### src/rtl/par_to_ser_tx_if.sv
// rtl/par_to_ser_tx_if.sv - load handshake and serial output bundle for par_to_ser_tx
interface par_to_ser_tx_if #(
    parameter int word_size = 4
);
    logic [word_size-1:0] Data_in;
    logic                 load_valid;
    logic                 load_ready;
    logic                 shift_en;
    logic                 Ser_out;
    logic                 Ser_valid;
    logic                 busy;
    logic                 frame_done;

    modport master (
        output Data_in, load_valid, shift_en,
        input  load_ready, Ser_out, Ser_valid, busy, frame_done
    );

    modport slave (
        input  Data_in, load_valid, shift_en,
        output load_ready, Ser_out, Ser_valid, busy, frame_done
    );
endinterface

### src/rtl/par_to_ser_tx.sv
// rtl/par_to_ser_tx.sv - parallel-in serial-out transmitter with one-word holding buffer
// Optional even-parity trailer bit enabled by defining PAR_TO_SER_PARITY_EN.
module par_to_ser_tx #(
    parameter int word_size = 4,
    parameter bit MSB_FIRST = 1'b1
) (
    input  logic            clock,
    input  logic            reset,
    par_to_ser_tx_if.slave  tx
);
    localparam int CW = $clog2(word_size + 1);
`ifdef PAR_TO_SER_PARITY_EN
    localparam logic [CW-1:0] LAST_CNT = CW'(word_size);
`else
    localparam logic [CW-1:0] LAST_CNT = CW'(word_size - 1);
`endif

    typedef enum logic {IDLE, SHIFT} state_t;

    state_t               state_q, state_d;
    logic [word_size-1:0] hold_q, hold_d;
    logic                 hold_full_q, hold_full_d;
    logic [word_size-1:0] shifter_q, shifter_d;
    logic [CW-1:0]        bit_cnt_q, bit_cnt_d;
    logic                 ser_out_q, ser_out_d;
    logic                 ser_valid_q, ser_valid_d;
    logic                 busy_q, busy_d;
    logic                 frame_done_q, frame_done_d;
    logic                 head_bit;
`ifdef PAR_TO_SER_PARITY_EN
    logic                 parity_q, parity_d;
`endif

    always_comb begin
        state_d      = state_q;
        hold_d       = hold_q;
        hold_full_d  = hold_full_q;
        shifter_d    = shifter_q;
        bit_cnt_d    = bit_cnt_q;
        frame_done_d = 1'b0;
`ifdef PAR_TO_SER_PARITY_EN
        parity_d     = parity_q;
`endif

        // Accept and drain are mutually exclusive: both hinge on hold_full_q.
        if (tx.load_valid && !hold_full_q) begin
            hold_d      = tx.Data_in;
            hold_full_d = 1'b1;
        end

        case (state_q)
            IDLE: begin
                if (hold_full_q) begin
                    shifter_d   = hold_q;
                    hold_full_d = 1'b0;
                    bit_cnt_d   = '0;
                    state_d     = SHIFT;
`ifdef PAR_TO_SER_PARITY_EN
                    parity_d    = ^hold_q;
`endif
                end
            end
            SHIFT: begin
                if (tx.shift_en) begin
                    if (bit_cnt_q == LAST_CNT) begin
                        frame_done_d = 1'b1;
                        bit_cnt_d    = '0;
                        if (hold_full_q) begin
                            shifter_d   = hold_q;
                            hold_full_d = 1'b0;
`ifdef PAR_TO_SER_PARITY_EN
                            parity_d    = ^hold_q;
`endif
                        end else begin
                            shifter_d = '0;
                            state_d   = IDLE;
                        end
                    end else begin
                        shifter_d = MSB_FIRST ? (shifter_q << 1) : (shifter_q >> 1);
                        bit_cnt_d = bit_cnt_q + CW'(1);
                    end
                end
            end
            default: state_d = IDLE;
        endcase

        // Registered outputs are computed from next state so they line up with the shifter.
        head_bit = MSB_FIRST ? shifter_d[word_size-1] : shifter_d[0];
`ifdef PAR_TO_SER_PARITY_EN
        if (bit_cnt_d == CW'(word_size)) begin
            head_bit = parity_d;
        end
`endif
        ser_valid_d = (state_d == SHIFT);
        ser_out_d   = ser_valid_d & head_bit;
        busy_d      = ser_valid_d | hold_full_d;
    end

    always_ff @(posedge clock or negedge reset) begin
        if (!reset) begin
            state_q      <= IDLE;
            hold_q       <= '0;
            hold_full_q  <= 1'b0;
            shifter_q    <= '0;
            bit_cnt_q    <= '0;
            ser_out_q    <= 1'b0;
            ser_valid_q  <= 1'b0;
            busy_q       <= 1'b0;
            frame_done_q <= 1'b0;
        end else begin
            state_q      <= state_d;
            hold_q       <= hold_d;
            hold_full_q  <= hold_full_d;
            shifter_q    <= shifter_d;
            bit_cnt_q    <= bit_cnt_d;
            ser_out_q    <= ser_out_d;
            ser_valid_q  <= ser_valid_d;
            busy_q       <= busy_d;
            frame_done_q <= frame_done_d;
        end
    end

`ifdef PAR_TO_SER_PARITY_EN
    always_ff @(posedge clock or negedge reset) begin
        if (!reset) begin
            parity_q <= 1'b0;
        end else begin
            parity_q <= parity_d;
        end
    end
`endif

    assign tx.load_ready = ~hold_full_q;
    assign tx.Ser_out    = ser_out_q;
    assign tx.Ser_valid  = ser_valid_q;
    assign tx.busy       = busy_q;
    assign tx.frame_done = frame_done_q;
endmodule

### src/flat_wrapper.sv
// flat-port wrapper written by rule: the top's interface ports become plain ports
module par_to_ser_tx_flat 
#(
    parameter int word_size = 4,
    parameter bit MSB_FIRST = 1'b1
)
  (clock, reset, tx_Data_in, tx_load_valid, tx_shift_en, tx_load_ready, tx_Ser_out, tx_Ser_valid, tx_busy, tx_frame_done);
  par_to_ser_tx_if #(.word_size(word_size)) tx_i ();
  input  logic clock;
  input  logic reset;
  input wire logic [$bits(tx_i.Data_in)-1:0] tx_Data_in;
  input wire logic [$bits(tx_i.load_valid)-1:0] tx_load_valid;
  input wire logic [$bits(tx_i.shift_en)-1:0] tx_shift_en;
  output wire logic [$bits(tx_i.load_ready)-1:0] tx_load_ready;
  output wire logic [$bits(tx_i.Ser_out)-1:0] tx_Ser_out;
  output wire logic [$bits(tx_i.Ser_valid)-1:0] tx_Ser_valid;
  output wire logic [$bits(tx_i.busy)-1:0] tx_busy;
  output wire logic [$bits(tx_i.frame_done)-1:0] tx_frame_done;
  assign tx_i.Data_in = tx_Data_in;
  assign tx_i.load_valid = tx_load_valid;
  assign tx_i.shift_en = tx_shift_en;
  assign tx_load_ready = tx_i.load_ready;
  assign tx_Ser_out = tx_i.Ser_out;
  assign tx_Ser_valid = tx_i.Ser_valid;
  assign tx_busy = tx_i.busy;
  assign tx_frame_done = tx_i.frame_done;
  par_to_ser_tx #(.word_size(word_size), .MSB_FIRST(MSB_FIRST)) u_core (.clock(clock), .reset(reset), .tx(tx_i));
endmodule
### config.mk
export PLATFORM = ihp-sg13g2
export DESIGN_NAME = par_to_ser_tx_flat
export DESIGN_NICKNAME = d
export VERILOG_FILES = /design/src/rtl/par_to_ser_tx_if.sv /design/src/rtl/par_to_ser_tx.sv /design/src/flat_wrapper.sv
export SDC_FILE = /design/constraint.sdc
export NUM_CORES = 1
export LEC_CHECK = 0
export ABC_CLOCK_PERIOD_IN_PS = 950
export BUFFER_PORTS_ARGS = -buffer_cell sg13g2_buf_2
export CAP_MARGIN = 20
export CORE_AREA = 25 25 88 91
export CTS_CLUSTER_SIZE = 8
export DETAILED_ROUTE_END_ITERATION = 8
export DIE_AREA = 0 0 113 116
export PLACE_DENSITY = 0.57
export SLEW_MARGIN = 0
export SYNTH_ARGS = -nofsm -noshare
export SYNTH_HDL_FRONTEND = slang
export SYNTH_SLANG_ARGS = --single-unit
### constraint.sdc
create_clock -name clock -period 0.95 [get_ports clock]
set_input_delay 0.0475 -clock clock [delete_from_list [all_inputs] [get_ports clock]]
set_output_delay 0.0475 -clock clock [all_outputs]
set_load 0.03 [all_outputs]
==> summary.md <==
| Metric | Value |
|---|---|
| Reg2reg start | u_core.bit_cnt_q[0] |
| Clock slew at reported path FFs | ~0.040 ns |
| Max Transition Viols Final | 0 |
| Syn-to-layout area delta | 13.06% |
| Worst hold start | tx_load_valid |
| R2R Setup Slk | between 0.09 and 0.1 ns |
| WHS | between 0.04 and 0.05 ns |
| # Taps | 0 |
| DR WL/cell | 25.07 um |
| WP data required | ~1.0 ns |
| Routed Antenna Nets | 0 |
| Final Hold Fails | 0 |
| Worst slew pin tran | between 0.2 and 0.25 ns |
| Max-Cap Viols | 0 |
| Clock buffer depth | 2 |
| Hold Buf Count CTS | 0 |
| PwrDens | approximately 1500 nW/um^2 |
| Setup Skew | between 0.004 and 0.005 ns |
| Crit path kind | flip-flop to flip-flop |
| Post-synthesis cell type count | 23 |
| Slew HR | 0.9144 |
| Root Driver | buf_2 |
| Htree depth | 2 |
| Ant. Diodes | 0 |
| DIE HEIGHT | around 120 um |
| Critical path capture point type | flip-flop |
| Syn Std Cell Area | around 1300 um^2 |
| Final net count | 95 |
| Commonest cells after routing, fill and taps aside | 18 x buf_2, 16 x dfrbpq_1, 10 x nand2_1 |
| Hold path cells | 2 |
| Clk sink count | 16 |
| Critical path peak fanout | 6 |
| First-pass GRT wire length | 3513 um |
| Post-detail-place hpwl | ~1700 um |
| Worst Hold Class | input port to flip-flop |
| Vias/cell | 5.988 |
| Number of global-route vias before repair | approximately 560 |
| IO Port Bufs | 12 |
| Resized Gates After CTS | 0 |
| WL final | 2131 um |
| Pin count of the biggest net entering global routing | 9 |
| Die W | roughly 110 um |
| # IOs | 13 |
| Die area | 13110 um^2 |
| Leading cell type in the layout, fill and taps excluded | buf_2 |
| DRT Pass-1 Iters | 3 |
| Syn avg cell area | between 20 and 25 um^2 |
| Max-fanout violation count | 0 |
| Gr usage total | 0.02638 |
| Core box area | between 4000 and 5000 um^2 |
| R2r worst-path depth | 4 |
| Post-synthesis register bit count | 16 |
| Peak supply drop | 0.008996 V |
| Syn Nets | 73 |
| Post-Syn Instances | 65 |
| Worst-Skew Late Latency | between 0.15 and 0.2 ns |
| Hold worst-path end | u_core.tx.busy |
| Rows | 17 |
| Critical path arrival | 0.91 ns |
| FF-to-FF End | u_core.shifter_q[2] |
| CTS tree | done |
| RSZ-0062 raised after global routing | no |
| Initial antenna violation count | 0 |
| Via total after detailed routing | 509 |
| Static Leak | about 160 nW |
| Residual overflow from global routing | 0 |
| Maximum clock rate | 1173 MHz |
| Yosys warning count | 1 |
| Register area share after synthesis | 0.6000 |
| Startpoint Class | flip-flop |
| Pwr Total | 2.219 mW |
| Cts bufs inserted | 5 |
| Finish-stage setup viols | 0 |
| Status | completed |
| Share of post-route cells with drive strength above 1 | 0.2706 |
| Tmin final | between 0.8 and 0.9 ns |
| Initial Util | 0.3258 |
| Fillers | 259 |
| Setup Fix Bufs, Post-CTS | 0 |
| Final period utilization | 0.8976 |
| Drt drc | 0 |
| Routability cong. | ~0.47 |
| 1st-iter DRT viols | between 40 and 50 |
| Setup TNS Final | 0 ns |
==> cell usage after synthesis <==
master / instances / area, um^2
nor2_1: 2 / 14.52
a21o_1: 2 / 25.40
nor3_1: 1 / 9.072
dfrbpq_1: 16 / 783.8
a21oi_1: 4 / 36.29
and2_2: 1 / 10.89
o21ai_1: 4 / 36.29
or2_1: 2 / 18.14
a21oi_2: 1 / 14.52
inv_1: 2 / 10.89
mux2_2: 1 / 19.96
mux2_1: 6 / 108.9
nor2b_1: 1 / 9.072
nand4_1: 1 / 10.89
nand2_1: 10 / 72.58
buf_4: 1 / 14.52
a221oi_1: 1 / 14.52
and2_1: 2 / 18.14
nand3b_1: 1 / 12.70
nor2b_2: 2 / 25.40
nand2b_1: 1 / 9.072
and3_1: 1 / 12.70
nand3_1: 2 / 18.14
==> metal layers <==
layer   global-route usage  vias to the layer above  wire, um
Metal1                   -                      277         -
Metal3             0.04143                        6       946
Metal5                   0                        -         0
Metal2             0.06646                      226      1141
Metal4                   0                        0        43
==> worst max path at each step <==
stage,from,to,slack (ns)
6_report,u_core.bit_cnt_q[0],u_core.shifter_q[2],0.1
5_1_grt,u_core.bit_cnt_q[0],u_core.shifter_q[1],0.02
4_1_cts,u_core.bit_cnt_q[0],u_core.shifter_q[2],0.10
3_5_place_dp,u_core.bit_cnt_q[0],u_core.tx.busy,0.12
3_3_place_gp,u_core.bit_cnt_q[0],u_core.tx.busy,0.1
2_1_floorplan,u_core.state_q,u_core.shifter_q[2],0.1
==> state kept, by name, summed over array words and instances (netlist names) <==
register and flops:
u_core.hold_q 4, u_core.hold_full_q 1, u_core.state_q 1, u_core.shifter_q 4, u_core.bit_cnt_q 3, u_core.tx.Ser_out 1, u_core.tx.frame_done 1, u_core.tx.busy 1
==> worst max-delay path: stages, from the launching register on <==
cell      delay, ns
dfrbpq_1       0.23
and2_2         0.15
a21oi_2        0.11
o21ai_1        0.12
mux2_1         0.12
==> through the flow <==
step           setup slack (ns)  cell area (um^2)  instances  utilization
3_3_place_gp            0.09917              1432         80       0.3570
6_report                0.09727              1477         85       0.3683
5_1_grt                 0.02382              1477         85       0.3683
3_5_place_dp             0.1212              1432         80       0.3570
4_1_cts                  0.1015              1477         85       0.3683
2_1_floorplan           0.09825              1306         65            -
==> where the power goes <==
group	internal, mW	switching [mW]	total (mW)
registers	1.26	0.123	1.38
clock network	0.104	0.138	0.242
logic	0.283	0.316	0.598
==> cells by family (layout without fill, tap and decap cells) <==
logic type / Yosys count / in the layout / synth area share
and+or+nand+nor: 27 / 27 / 0.1847
buffers and inverters: 3 / 23 / 0.01944
AOI/OAI and AO/OA: 12 / 12 / 0.09722
DFF: 16 / 16 / 0.6000
muxes: 7 / 7 / 0.09861
==> area by class of cell <==
type                            count  area, um^2  share of cell area
Multi-Input combinational cell     46       497.1              0.3366
Sequential cell                    16       783.8              0.5307
Clock buffer                        5       45.36             0.03071
Inverter                            2       10.89            0.007371
Timing Repair Buffer               16       139.7             0.09459
Power figures use the tool's default switching activity.
